**src/rtl/packet_switch_4x4_if.sv**
```systemverilog
// Handshake bundle for packet_switch_4x4: per-port input words in, routed output words out.
// The switch connects through the slave modport; the traffic source/sink uses master.
interface packet_switch_4x4_if;
  localparam int unsigned NPORTS = 4;
  localparam int unsigned DW     = 16;

  logic [NPORTS-1:0]         in_valid;
  logic [NPORTS-1:0][DW-1:0] in_data;
  logic [NPORTS-1:0]         in_ready;
  logic [NPORTS-1:0]         out_valid;
  logic [NPORTS-1:0][DW-1:0] out_data;
  logic [NPORTS-1:0][1:0]    out_src;
  logic [NPORTS-1:0]         out_ready;

  modport master (
    output in_valid, in_data, out_ready,
    input  in_ready, out_valid, out_data, out_src
  );

  modport slave (
    input  in_valid, in_data, out_ready,
    output in_ready, out_valid, out_data, out_src
  );
endinterface

```
**src/rtl/packet_switch_4x4.sv**
```systemverilog
// 4x4 single-word packet crossbar: 4-deep FIFO per input, round-robin arbiter and
// registered output per destination port. Word bits [15:14] select the destination.
module packet_switch_4x4 (
  input  logic                clk,
  input  logic                reset,
  packet_switch_4x4_if.slave  bus
);
  localparam int unsigned NPORTS     = 4;
  localparam int unsigned DW         = 16;
  localparam int unsigned FIFO_DEPTH = 4;

  logic [NPORTS-1:0][FIFO_DEPTH-1:0][DW-1:0] mem;
  logic [NPORTS-1:0][1:0]                    wr_ptr;
  logic [NPORTS-1:0][1:0]                    rd_ptr;
  logic [NPORTS-1:0][2:0]                    count;
  logic [NPORTS-1:0][DW-1:0]                 head;
  logic [NPORTS-1:0]                         ready_int;
  logic [NPORTS-1:0]                         push;
  logic [NPORTS-1:0]                         pop;

  logic [NPORTS-1:0]                         out_valid_q;
  logic [NPORTS-1:0][DW-1:0]                 out_data_q;
  logic [NPORTS-1:0][1:0]                    out_src_q;
  logic [NPORTS-1:0][1:0]                    last_grant;
  logic [NPORTS-1:0]                         free;
  logic [NPORTS-1:0]                         gnt_vld;
  logic [NPORTS-1:0][1:0]                    gnt_idx;

  assign bus.in_ready  = ready_int;
  assign bus.out_valid = out_valid_q;
  assign bus.out_data  = out_data_q;
  assign bus.out_src   = out_src_q;

  always_comb begin
    logic [1:0] idx;
    idx     = '0;
    pop     = '0;
    gnt_vld = '0;
    gnt_idx = '0;
    free    = '0;
    for (int unsigned i = 0; i < NPORTS; i++) begin
      head[i]      = mem[i][rd_ptr[i]];
      ready_int[i] = (count[i] < 3'(FIFO_DEPTH));
      push[i]      = bus.in_valid[i] && ready_int[i];
    end
    // Search order wraps through 2-bit addition; k==NPORTS lands on last_grant itself.
    for (int unsigned j = 0; j < NPORTS; j++) begin
      free[j] = !out_valid_q[j] || bus.out_ready[j];
      if (free[j]) begin
        for (int unsigned k = 1; k <= NPORTS; k++) begin
          idx = last_grant[j] + 2'(k);
          if (!gnt_vld[j] && (count[idx] != 3'd0) && (head[idx][DW-1:DW-2] == 2'(j))) begin
            gnt_vld[j] = 1'b1;
            gnt_idx[j] = idx;
          end
        end
      end
      if (gnt_vld[j]) pop[gnt_idx[j]] = 1'b1;
    end
  end

  always_ff @(posedge clk) begin
    if (!reset) begin
      wr_ptr      <= '0;
      rd_ptr      <= '0;
      count       <= '0;
      out_valid_q <= '0;
      out_data_q  <= '0;
      out_src_q   <= '0;
      last_grant  <= '1;
    end else begin
      for (int unsigned i = 0; i < NPORTS; i++) begin
        if (push[i]) begin
          mem[i][wr_ptr[i]] <= bus.in_data[i];
          wr_ptr[i]         <= wr_ptr[i] + 2'd1;
        end
        if (pop[i]) rd_ptr[i] <= rd_ptr[i] + 2'd1;
        count[i] <= count[i] + 3'(push[i]) - 3'(pop[i]);
      end
      for (int unsigned j = 0; j < NPORTS; j++) begin
        if (free[j]) begin
          out_valid_q[j] <= gnt_vld[j];
          if (gnt_vld[j]) begin
            out_data_q[j] <= head[gnt_idx[j]];
            out_src_q[j]  <= gnt_idx[j];
            last_grant[j] <= gnt_idx[j];
          end
        end
      end
    end
  end
endmodule

```
**src/flat_wrapper.sv**
```systemverilog
// flat-port wrapper written by rule: the top's interface ports become plain ports
module packet_switch_4x4_flat 
  (clk, reset, bus_in_valid, bus_in_data, bus_out_ready, bus_in_ready, bus_out_valid, bus_out_data, bus_out_src);
  packet_switch_4x4_if bus_i ();
  input  logic clk;
  input  logic reset;
  input wire logic [$bits(bus_i.in_valid)-1:0] bus_in_valid;
  input wire logic [$bits(bus_i.in_data)-1:0] bus_in_data;
  input wire logic [$bits(bus_i.out_ready)-1:0] bus_out_ready;
  output wire logic [$bits(bus_i.in_ready)-1:0] bus_in_ready;
  output wire logic [$bits(bus_i.out_valid)-1:0] bus_out_valid;
  output wire logic [$bits(bus_i.out_data)-1:0] bus_out_data;
  output wire logic [$bits(bus_i.out_src)-1:0] bus_out_src;
  assign bus_i.in_valid = bus_in_valid;
  assign bus_i.in_data = bus_in_data;
  assign bus_i.out_ready = bus_out_ready;
  assign bus_in_ready = bus_i.in_ready;
  assign bus_out_valid = bus_i.out_valid;
  assign bus_out_data = bus_i.out_data;
  assign bus_out_src = bus_i.out_src;
  packet_switch_4x4 u_core (.clk(clk), .reset(reset), .bus(bus_i));
endmodule
```
**config.mk**
```make
export PLATFORM = asap7
export DESIGN_NAME = packet_switch_4x4_flat
export DESIGN_NICKNAME = d
export VERILOG_FILES = /design/src/rtl/packet_switch_4x4_if.sv /design/src/rtl/packet_switch_4x4.sv /design/src/flat_wrapper.sv
export SDC_FILE = /design/constraint.sdc
export NUM_CORES = 1
export LEC_CHECK = 0
export CAP_MARGIN = 20
export CELL_PAD_IN_SITES_DETAIL_PLACEMENT = 2
export CELL_PAD_IN_SITES_GLOBAL_PLACEMENT = 2
export CORE_MARGIN = 2.5
export CORE_UTILIZATION = 25
export CORNER = BC
export DETAILED_ROUTE_END_ITERATION = 8
export DONT_BUFFER_PORTS = 1
export PLACE_DENSITY = 0.62
export SLEW_MARGIN = 20
export SYNTH_ARGS = -nofsm -noshare
export SYNTH_HDL_FRONTEND = slang
export SYNTH_SLANG_ARGS = --single-unit
```
**constraint.sdc**
```tcl
# times in ps, capacitances in fF
create_clock -name clk -period 650 [get_ports clk]
set_clock_uncertainty 5 [all_clocks]
set_input_delay 65 -clock clk [delete_from_list [all_inputs] [get_ports clk]]
set_output_delay 65 -clock clk [all_outputs]
set_load 2 [all_outputs]
```
# [After elaboration in Yosys (flattened, before gate mapping)]
# Cells that the tools add are included.
[totals] reg_bits=368 in_bits=74 output_inout_bits=80 elab_cells=371
[op_classes] addsub=28 order_cmp=40 eq_ne=12 n_mux=156 n_bitwise=3 n_reduce_logical=88
[op_table] operator="16-bit binary-select mux with 2-bit select" count=24
[op_table] operator="16-bit 2-to-1 mux" count=28
[op_table] operator="64-bit bitwise mux" count=4
[op_table] operator="16-bit demux with 2-bit select" count=4
[op_table] operator="3-bit binary-select mux with 2-bit select" count=16
[op_table] operator="2-bit by 3-bit < comparator with 1-bit output (second input constant)" count=28
[op_table] operator="3-bit 2-to-1 mux" count=16
[op_table] operator="3-bit nonzero test" count=16
[op_table] operator="1-bit logical AND" count=40
[op_table] operator="2-bit 2-to-1 mux" count=20
[op_table] operator="1-bit 2-to-1 mux" count=36
[op_table] operator="2-bit by 1-bit adder with 2-bit output (second input constant)" count=12
[op_table] operator="2-bit adder (second input constant)" count=8
[op_table] operator="2-bit == test (second input constant)" count=8
[op_table] operator="2-bit by 1-bit >= comparator with 1-bit output (second input constant)" count=8
[op_table] operator="1-bit zero test" count=16
[op_table] operator="4-bit 2-to-1 mux" count=4
[op_table] operator="2-bit AND reduction" count=8
[op_table] operator="3-bit by 1-bit adder with 3-bit output" count=4
[op_table] operator="3-bit < comparator (second input constant)" count=4
[op_table] operator="4-bit OR" count=3
[op_table] operator="3-bit by 1-bit subtractor with 3-bit output" count=4
[op_table] operator="1-bit demux with 2-bit select" count=4
[op_table] operator="2-bit by 1-bit == test with 1-bit output (second input constant)" count=4
[op_table] operator="other kinds (2)" count=8

# [Logic depth before layout (Yosys ltp)]
# Gate-level depths: netlist (run 1).
[logic_depth] depth_word=35 ltp_mapped=17 mapped_depth_nobuf=14

# [Worst setup path after synthesis (run 1)]
# OpenSTA, ideal clock, no wires.
[synth_timing] path_kind="register to register" start="register u_core.count[8] in the netlist's numbering" end="register u_core.count[11] in the netlist's numbering" setup_time_ps=15.0 arrival_ps=383.2 required_time_ps=630.0 path_slack_ps=246.9 path_stages_with_launch=16 path_buffers=2 period_less_slack_ps=403.1 cell_sequence="DFFHQNx1 -> BUFx2 -> AND3x1 -> NOR3x1 -> AO22x2 -> OA21x2 -> OA211x2 -> OA21x2 -> OA21x2 -> BUFx6f -> OR4x2 -> OR2x2 -> AOI21x1 -> FAx1 -> MAJx2 -> NOR2x1"
[synth_via] elab_chain_len=33 elab_cells_between_ends=168 cone_classes="1 x add/sub; 8 x order compare; 96 x mux; 3 x bitwise; 60 x reduce/logical"
[synth_rtl] item="from (decl)" line="packet_switch_4x4.sv:15" source="logic [NPORTS-1:0][2:0] count;"
[synth_rtl] item="from (signal, indexed assignment)" line="packet_switch_4x4.sv:78" source="count[i] <= count[i] + 3'(push[i]) - 3'(pop[i]);"
[synth_rtl] item="3-bit binary-select mux with 2-bit select" line="packet_switch_4x4.sv:52" source="if (!gnt_vld[j] && (count[idx] != 3'd0) && (head[idx][DW-1:DW-2] == 2'(j))) begin"
[synth_rtl] item="3-bit 2-to-1 mux (not written as such)" line="packet_switch_4x4.sv:52"
[synth_rtl] item="3-bit nonzero test" line="packet_switch_4x4.sv:52"
[synth_rtl] item="1-bit logical AND" line="packet_switch_4x4.sv:52"
[synth_rtl] item="1-bit 2-to-1 mux" line="packet_switch_4x4.sv:52"
[synth_rtl] item="1-bit 2-to-1 mux" line="packet_switch_4x4.sv:49" source="if (free[j]) begin"
[synth_rtl] item="1-bit zero test" line="packet_switch_4x4.sv:52"
[synth_rtl] item="1-bit logical AND (2 in a row)" line="packet_switch_4x4.sv:52"
[synth_rtl] item="(+16 left out)"
[synth_rtl] item="4-bit 2-to-1 mux" line="packet_switch_4x4.sv:58" source="if (gnt_vld[j]) pop[gnt_idx[j]] = 1'b1;"
[synth_rtl] item="4-bit OR (no source line)"
[synth_rtl] item="4-bit 2-to-1 mux" line="packet_switch_4x4.sv:58"
[synth_rtl] item="4-bit OR (no source line)"
[synth_rtl] item="4-bit 2-to-1 mux" line="packet_switch_4x4.sv:58"
[synth_rtl] item="4-bit OR (no source line)"
[synth_rtl] item="4-bit 2-to-1 mux *" line="packet_switch_4x4.sv:58"
[synth_rtl] item="3-bit by 1-bit subtractor with 3-bit output *" line="packet_switch_4x4.sv:78"
# Mark *: on every way between the ends. The rest lies on a longest branch, timed or not. The select of a mux whose other input is x is not followed.
# A chain may end at the register's enable or synchronous reset.

# [Worst setup path in the final report (run 1)]
[layout_timing] start="register u_core.rd_ptr[0] in the netlist's numbering" end="register u_core.count[8] in the netlist's numbering"
[layout_via] elab_chain_len=35 elab_cells_between_ends=170 cone_classes="1 x add/sub; 8 x order compare; 12 x eq/ne; 98 x mux; 3 x bitwise; 48 x reduce/logical"
[layout_rtl] item="from (decl)" line="packet_switch_4x4.sv:14" source="logic [NPORTS-1:0][1:0] rd_ptr;"
[layout_rtl] item="from (signal, indexed assignment)" line="packet_switch_4x4.sv:77" source="if (pop[i]) rd_ptr[i] <= rd_ptr[i] + 2'd1;"
[layout_rtl] item="16-bit binary-select mux with 2-bit select *" line="packet_switch_4x4.sv:42" source="head[i] = mem[i][rd_ptr[i]];"
[layout_rtl] item="16-bit 2-to-1 mux (not written as such) *" line="packet_switch_4x4.sv:42"
[layout_rtl] item="16-bit binary-select mux with 2-bit select" line="packet_switch_4x4.sv:52"
[layout_rtl] item="16-bit 2-to-1 mux (not written as such)" line="packet_switch_4x4.sv:52"
[layout_rtl] item="2-bit zero test" line="packet_switch_4x4.sv:52"
[layout_rtl] item="1-bit logical AND" line="packet_switch_4x4.sv:52"
[layout_rtl] item="1-bit 2-to-1 mux" line="packet_switch_4x4.sv:52"
[layout_rtl] item="1-bit 2-to-1 mux" line="packet_switch_4x4.sv:49"
[layout_rtl] item="(+19 left out)"
[layout_rtl] item="4-bit 2-to-1 mux" line="packet_switch_4x4.sv:58"
[layout_rtl] item="4-bit OR (no source line)"
[layout_rtl] item="4-bit 2-to-1 mux" line="packet_switch_4x4.sv:58"
[layout_rtl] item="4-bit OR (no source line)"
[layout_rtl] item="4-bit 2-to-1 mux" line="packet_switch_4x4.sv:58"
[layout_rtl] item="4-bit OR (no source line)"
[layout_rtl] item="4-bit 2-to-1 mux *" line="packet_switch_4x4.sv:58"
[layout_rtl] item="3-bit by 1-bit subtractor with 3-bit output *" line="packet_switch_4x4.sv:78"
# Marked as above.

==> metrics.txt, run 1 <==
Max Buffers Root-to-Sink 3; Slew HR 0.02620; crit share post-route 0.8313; Residual DRC 0; Async SR Flop Fraction 0; Cell Rows 124; Post-Syn Area 287.8 um2; Syn Inst Count 2297; die area 1515 um2; CTS Buf Count 23; Crit. End Element flip-flop; Multi-input gate area 158.8 um2; leading area contributor after synthesis DFFHQNx1; CTS tree done; CP Class flip-flop to flip-flop; global routing M4 resource utilization 0.02005; slew at the pin with the worst max-slew slack 311.6 ps; Die Ht 38.93 um; hold crit path type primary input to flip-flop; status finished clean; htree depth 1; Routed Antenna Nets 0; Yosys warnings 1; setup TNS 0 ps; CTS clk-pin slew, worst paths 16 ps; maxcap violations 0; post-CTS setup buffer count 0; GPL Wtd Cong 0.5908; most frequent cells in the layout 368 x DFFHQNx1, 295 x AO21x1, 244 x NOR2x1, 196 x INVx1, 195 x BUFx2; root buffer cell BUFx8; clock sink count 368; initial cell density of the core 0.2538; insertion delay to the later sink of the worst-skew pair 77 ps; Final Routed Wirelength 8.746 mm; commonest non-fill, non-tap cell in the layout DFFHQNx1; CP Data Required Time 708 ps; largest net degree at the start of global routing 112; final setup vio count 0; Synth Flop Type DFFHQNx1; Crit Path Max Fanout 21; CP Cell Sequence INVx4, AO211x2, NAND2x1, OR5x1, NAND3x1, OA31x2, AO21x1, NOR2x2, OR4x2, OR2x2, AOI21x1, FAx1, MAJx2, NOR2x1; WL/cell 3.237 um; M3 track demand over resource 0.1338; Seq/Total Area, Yosys 0.3729; Startpoint Class flip-flop; layout cell share with drive strength beyond 1 0.3170; Synth top area share 0.3729; total global routing overflow 0; Post-Syn Nets 2375; global-route wire length before repair 12.50 mm; 1st-pass router iterations 4; f_max 1851 MHz; io pins 154; RSZ-0062 raised after global routing false; # diodes 0; crit path DAT 598 ps; Final Max Slew Viols 0; M2 usage 0.1514; GR peak layer M2; top cells by area, synth DFFHQNx1 37%, AO21x1 9.0%, OA211x2 7.7%; register area 107.3 um2; fillcell total 5788; vias in the first global route 20277; initial DRC count 369; via count 21290; Die Wd 38.93 um; core area 1134 um2; register bit count reported by yosys 368; Area growth, synth to finish 8.163%; hpwl dp 6.457 mm; slowest stage cell on the critical path DFFHQNx1; synth unique cells 52; Port Buffer Count 0; Fin. Hold Viols 0; post-DR vias/cell 7.879; Largest stage delay, worst path 89 ps; syn avg cell area 0.1253 um2; post-layout min period 540.3 ps; GR Util All Layers 0.06619; NumNets Final 2452
## registers in the layout (all words and copies together), names as in the netlist
name / cells
u_core.count: 12
u_core.rd_ptr: 8
u_core.bus.out_valid: 4
u_core.mem: 256
u_core.bus.out_data: 64
u_core.wr_ptr: 8
u_core.bus.out_src: 8
u_core.last_grant: 8
## cell usage after synthesis (all sizes together), types with 24 or more instances
cell	count
OR3	88
BUF	164
AO21	295
NAND2	191
AO221	24
NOR2	245
OR2	75
OAI21	50
AND2	67
OA21	105
AND3	42
DFFHQN	368
OA211	190
INV	201
AO32	32
## worst paths after layout
| check | from | slack, ps | depth (start not counted) | to |
|---|---|---|---|---|
| min | bus_out_ready[2] | 5 | 2 | u_core.bus.out_valid[2] |
| max | u_core.rd_ptr[0] | 110 | 14 | u_core.count[8] |
| max reg2reg | u_core.rd_ptr[0] | 110 | 14 | u_core.count[8] |
| min reg2reg | u_core.mem[50] | 40 | 2 | u_core.mem[50] |
## repair_timing
action / CTS / global route
hold buffers: 192 / 1
gates resized for setup: 0 / 0
endpoints found under the setup margin: 0 / 0
endpoints found under the hold margin: 258 / 1
## cell families (layout without fill, tap and decap cells)
| logic type | count (synthesis) | count (layout) | share of synthesized area |
|---|---|---|---|
| AOI/OAI and AO/OA | 782 | 782 | 0.2985 |
| xor gates and xnor gates | 18 | 18 | 0.01024 |
| adders and majority gates | 8 | 8 | 0.004662 |
| buffers and inverters | 365 | 459 | 0.07524 |
| DFF | 368 | 368 | 0.3729 |
| and+or+nand+nor | 756 | 756 | 0.2384 |
## metal layers
metal,vias up,wire length [um]
M3,894,4129
M7,-,0
M5,0,263
M6,0,0
M4,164,696
M1,8082,-
M2,12150,3657
## cell type report
cell class / count / area share
Multi-Input combinational cell: 1564 / 0.5102
Inverter: 201 / 0.02867
Timing Repair Buffer: 216 / 0.05486
Tap cell: 311 / 0.02914
Clock buffer: 33 / 0.02801
Sequential cell: 368 / 0.3448
Clock inverter: 9 / 0.004357
## metrics by stage
stage / setup WS [ps] / std cells / util / cell area, um2 / hold slack (ps)
after CTS: 118.6 / 2693 / 0.2731 / 309.5 / 0.1183
final: 109.7 / 2702 / 0.2746 / 311.2 / 5.434
after detailed placement: 116.1 / 2459 / 0.2518 / 285.5 / 40.03
after global routing: 89.64 / 2702 / 0.2746 / 311.2 / 0.3005
after floorplan: 246.9 / 2297 / - / 287.8 / 30.45
after global placement: 123.0 / 2459 / 0.2518 / 285.5 / 39.89
## worst max-delay path, delay by kind of cell (launching register included)
kind / cells / cell delay, ps
AND/OR/NAND/NOR: 7 / 191
AO/OA/AOI/OAI: 4 / 135
flip-flops: 1 / 89
adder cells (fa/ha/maj): 2 / 46
buffers and inverters: 1 / 43
Power of run 1 is not shown: default switching activity piles up to over one toggle a cycle in this logic, so the estimate is an artifact.
==> inputs of run 2 (changes only) <==
- clock period: 650 -> 520 ps (I/O delays scaled with it)
==> run 2 against run 1 <==
First-iteration DRC count up 15%; via count rose by 1.6%; flip-flop and latch count is the same; clock-buffer cell count is 1 lower; fmax rose by 12%; wire length is 2.1% higher; die area stayed put; non-clock buffer count is 96 higher; register-to-register slack lost 72 ps; worst setup slack got worse by 72 ps; final area grew 2.3%; global-route usage rose by 0.20 points.
==> metrics.txt, run 2 (synthesized netlist as in run 1, its figures left out) <==
status finished clean; # resized after CTS 0 (unchanged); via count 21635 (+1.6%); final setup vio count 0 (unchanged); pre-CTS WS 46.18 ps (-69.95 ps); Max Buffers Root-to-Sink 3 (unchanged); GPL Wtd Cong 0.5780 (-2.2%); Startpoint Class flip-flop; post-DR vias/cell 7.735 (-1.8%); slew at the pin with the worst max-slew slack 241.4 ps (-70.18 ps); Crit. End Element flip-flop; maxcap violations 0 (unchanged); die area 1515 um2 (unchanged); Routed Antenna Nets 0 (unchanged); largest net degree at the start of global routing 106 (-5.4%); WL/cell 3.194 um (-1.3%); commonest non-fill, non-tap cell in the layout DFFHQNx1; reg2reg path depth 14 (unchanged); Area growth, synth to finish 10.63%; CTS Buf Count 23 (unchanged); # diodes 0 (unchanged); io pins 154 (unchanged); CP Data Required Time 575 ps (-132 ps); Die Wd 38.93 um (unchanged); Final Non-Filler Cells 2797 (+3.5%); CP Cell Sequence INVx3, AO211x2, AND3x1, AO32x1, AOI21x1, OA211x2, OA21x2, OA21x2, OR4x2, OR2x2, AOI21x1, FAx1, MAJx2, NOR2x1; Residual DRC 0 (unchanged); global-route wire length before repair 12.83 mm (+2.6%); Slew HR 0.2455 (+0.2193); post-layout min period 482.0 ps (-58.36 ps); vias in the first global route 20656 (+1.9%); post-route setup slack 38.04 ps (-71.64 ps); CP Class flip-flop to flip-flop; clock sink count 368 (unchanged); # placed instances 2470 (+0.45%); Crit Path Max Fanout 17 (-19%); f_max 2075 MHz (+12%); root buffer cell BUFx8; max reg flops 256 (unchanged); 1st-pass router iterations 4 (unchanged); core area 1134 um2 (unchanged); initial cell density of the core 0.2538 (unchanged); crit share post-route 0.9268 (+0.09558); total global routing overflow 0 (unchanged); Die Ht 38.93 um (unchanged); htree depth 1 (unchanged); insertion delay to the later sink of the worst-skew pair 78 ps (about the same); M2 WL 3.802 mm (+4.0%); slowest stage cell on the critical path DFFHQNx1; cts-stage hold buffer count 282 (+47%); Port Buffer Count 0 (unchanged); M4 wire length 650 um (-6.6%); initial DRC count 426 (+15%); most frequent cells in the layout 368 x DFFHQNx1, 295 x AO21x1, 284 x BUFx2, 244 x NOR2x1, 196 x INVx1; Final Max Slew Viols 0 (unchanged); RSZ-0062 raised after global routing false; CTS clk-pin slew, worst paths 15 ps (about the same); NumNets Final 2548 (+3.9%); Largest stage delay, worst path 67 ps (-21 ps); hold crit path type primary input to flip-flop; post-CTS setup buffer count 0 (unchanged); Cell Rows 124 (unchanged); hpwl dp 6.444 mm (-0.20%); Top Layer Used M5; CTS tree done; layout cell share with drive strength beyond 1 0.3431 (+0.02610); final core occ 0.2808 (+0.006263); M3 WL 4.199 mm (+1.7%); setup TNS 0 ps (unchanged); GR Util All Layers 0.06821 (+0.002018); Fin. Hold Viols 0 (unchanged); Final Routed Wirelength 8.934 mm (+2.1%); crit path DAT 537 ps (-61 ps); WHS Path Cells 4 (+2)
run 2: cell types whose count changed in the layout (fill, tap and decap cells not counted), moves of 2 or more:
cell          change
BUFx3            +11
INVx5             -2
BUFx2            +89
BUFx12            -5
CKINVDCx6p67      +2
BUFx10            -4
BUFx6f            +2
INVx3             -2
run 2: metal layers:
layer / GRT usage / vias up
M7: 0 / -
M2: 0.1579 / 12401
M5: 0.01459 / 0
M4: 0.02102 / 144
M6: 0 / 0
M3: 0.1369 / 819
M1: - / 8271
run 2: area by class of cell:
class	instances	area [um2]
Fill cell	5912	815.2
Sequential cell	368	107.3
Timing Repair Buffer	312	23.53
Inverter	201	8.923
Multi-Input combinational cell	1564	158.8
Tap cell	311	9.069
Clock buffer	32	8.573
Clock inverter	9	2.143
run 2: final timing paths:
path | to | slack, ps | start
worst min register to register | u_core.mem[122] | 40 | u_core.mem[122]
worst min-delay path | u_core.mem[102] | 8 | bus_in_data[22]
worst max register to register | u_core.count[11] | 38 | u_core.rd_ptr[2]
worst max-delay path | u_core.count[11] | 38 | u_core.rd_ptr[2]
run 2: stage by stage:
stage | hold WS, ps | area (um2)
6_report | 7.989 | 318.3
5_1_grt | 2.402 | 318.3
4_1_cts | 0.03095 | 317.7
3_5_place_dp | 40.13 | 286.4
3_3_place_gp | 39.95 | 286.4
2_1_floorplan | 30.45 | 287.8
run 2: worst max-delay path: cells and delay by family (launching register included):
| family | cells | cell delay (ps) |
|---|---|---|
| AOI/OAI and AO/OA | 7 | 195 |
| and+or+nand+nor | 4 | 109 |
| DFF | 1 | 67 |
| adders and majority gates | 2 | 45 |
| buffers and inverters | 1 | 38 |
Power of run 2 is left out for the same reason.
==> inputs of run 3 (changes only) <==
- PLACE_DENSITY: 0.62 -> unset
- PLACE_DENSITY_LB_ADDON: unset -> 0.12
- TNS_END_PERCENT: unset -> 5
==> run 3 against run 2 <==
First-iteration DRC count shrank 6.6%; final area rose by 1.1%; fmax decreased by 1.8%; sequential share of layout area fell by 0.36 points; register-to-register slack worse by 9 ps; cell count up 1.8%; critical endpoint unchanged.
==> metrics.txt, run 3 (synthesized netlist as in run 1, its figures left out) <==
status finished clean; fillcell total 5967 (+0.93%); WL/cell 3.332 um (+4.3%); crit path DAT 546 ps (+8 ps); hpwl dp 6.738 mm (+4.6%); RSZ-0062 raised after global routing false; Slew HR 0.2662 (+0.02073); Routed Antenna Nets 0 (unchanged); post-DR vias/cell 7.725 (-0.13%); NumNets Final 2596 (+1.9%); Fin. Hold Viols 0 (unchanged); # diodes 0 (unchanged); CP Buf/Inv Count 1 (unchanged); largest net degree at the start of global routing 81 (-24%); die area 1515 um2 (unchanged); Final Max Slew Viols 0 (unchanged); commonest non-fill, non-tap cell in the layout DFFHQNx1; maxcap violations 0 (unchanged); Crit Path Max Fanout 32 (+15); Port Buffer Count 0 (unchanged); CP Class flip-flop to flip-flop; GPL Wtd Cong 0.5729 (-0.88%); 1st-pass router iterations 4 (unchanged); core area 1134 um2 (unchanged); CP Cell Sequence BUFx3, AND2x4, AOI211x1, NOR3x1, AO32x1, OA211x2, OA21x2, OA21x2, OR4x2, OR2x2, AOI21x1, FAx1, MAJx2, NOR2x1; # resized after CTS 0 (unchanged); Crit. End Element flip-flop; most frequent cells in the layout 368 x DFFHQNx1, 316 x BUFx2, 295 x AO21x1, 244 x NOR2x1, 196 x INVx1; crit share post-route 0.9442 (+0.01733); f_max 2037 MHz (-1.8%); CTS clk-pin slew, worst paths 15 ps (about the same); max reg flops 256 (unchanged); Cell Rows 124 (unchanged); io pins 154 (unchanged); Residual DRC 0 (unchanged); Crit path max-delay family compound AO/OA/AOI/OAI gates; Startpoint Class flip-flop; Final Routed Wirelength 9.486 mm (+6.2%); slowest stage cell on the critical path OR4x2; via count 21993 (+1.7%); Area growth, synth to finish 11.82%; register area 107.3 um2 (unchanged); vias in the first global route 20796 (+0.68%); htree depth 1 (unchanged); post-CTS setup buffer count 0 (unchanged); initial cell density of the core 0.2538 (unchanged); setup TNS 0 ps (unchanged); post-layout min period 491.0 ps (+9.014 ps); final setup vio count 0 (unchanged); register-to-register setup slack 29 ps (-9 ps); initial DRC count 398 (-6.6%); GR Util All Layers 0.07236 (+0.004152); insertion delay to the later sink of the worst-skew pair 80 ps (+2 ps); clock sink count 368 (unchanged); CP Data Required Time 575 ps (about the same); Multi-input gate area 158.8 um2 (unchanged); Die Wd 38.93 um (unchanged); CTS tree done; Largest stage delay, worst path 49 ps (-18 ps); slew at the pin with the worst max-slew slack 234.8 ps (-6.635 ps); hold crit path type primary input to flip-flop; CP dominant cell by count OA21x2; CTS Buf Count 24 (+4.3%); Die Ht 38.93 um (unchanged); layout cell share with drive strength beyond 1 0.3561 (+0.01295); Max Buffers Root-to-Sink 3 (unchanged); total global routing overflow 0 (unchanged); root buffer cell BUFx8; global-route wire length before repair 13.49 mm (+5.2%)
==> run 3: worst paths after layout <==
path,startpoint,endpoint,cells past startpoint
setup / recovery,u_core.rd_ptr[4],u_core.count[11],14
hold / removal,bus_in_data[32],u_core.mem[176],4
setup reg to reg,u_core.rd_ptr[4],u_core.count[11],14
hold reg to reg,u_core.mem[116],u_core.mem[116],2
==> run 3: what timing repair did <==
action / in CTS / in global routing
hold buffers: 313 / 0
setup endpoints to repair: 0 / 0
endpoints found under the hold margin: 282 / 0
==> run 3: stage by stage <==
| stage | util | setup slack (ps) | hold slack [ps] | cells | area (um2) |
|---|---|---|---|---|---|
| after CTS | 0.2825 | 36.99 | 0.2646 | 2839 | 320.3 |
| after global placement | 0.2536 | 43.05 | 39.39 | 2482 | 287.4 |
| after detailed placement | 0.2536 | 40.98 | 38.86 | 2482 | 287.4 |
| after global routing | 0.2839 | 9.016 | 2.860 | 2847 | 321.8 |
| final | 0.2839 | 29.02 | 8.814 | 2847 | 321.8 |
| after floorplan | - | 116.9 | 30.45 | 2297 | 287.8 |
==> run 3: layout make-up <==
type,count,area share
Timing Repair Buffer,359,0.08587
Clock inverter,9,0.002719
Sequential cell,368,0.3335
Clock buffer,35,0.02850
Tap cell,311,0.02818
Inverter,201,0.02773
Multi-Input combinational cell,1564,0.4935
==> run 3: per-layer routing <==
metal  wire length [um]  share of wire  GRT usage
M2                 4284           0.45     0.1748
M4                  509          0.054    0.01666
M5                  287          0.030    0.01454
M7                    0              0          0
M6                    0              0          0
M3                 4405           0.46     0.1441
==> run 3: worst min-delay path, stage by stage <==
cell	delay [ps]
BUFx2	10
BUFx2	13
AO21x1	14
BUFx2	12
Power of run 3 is left out for the same reason.
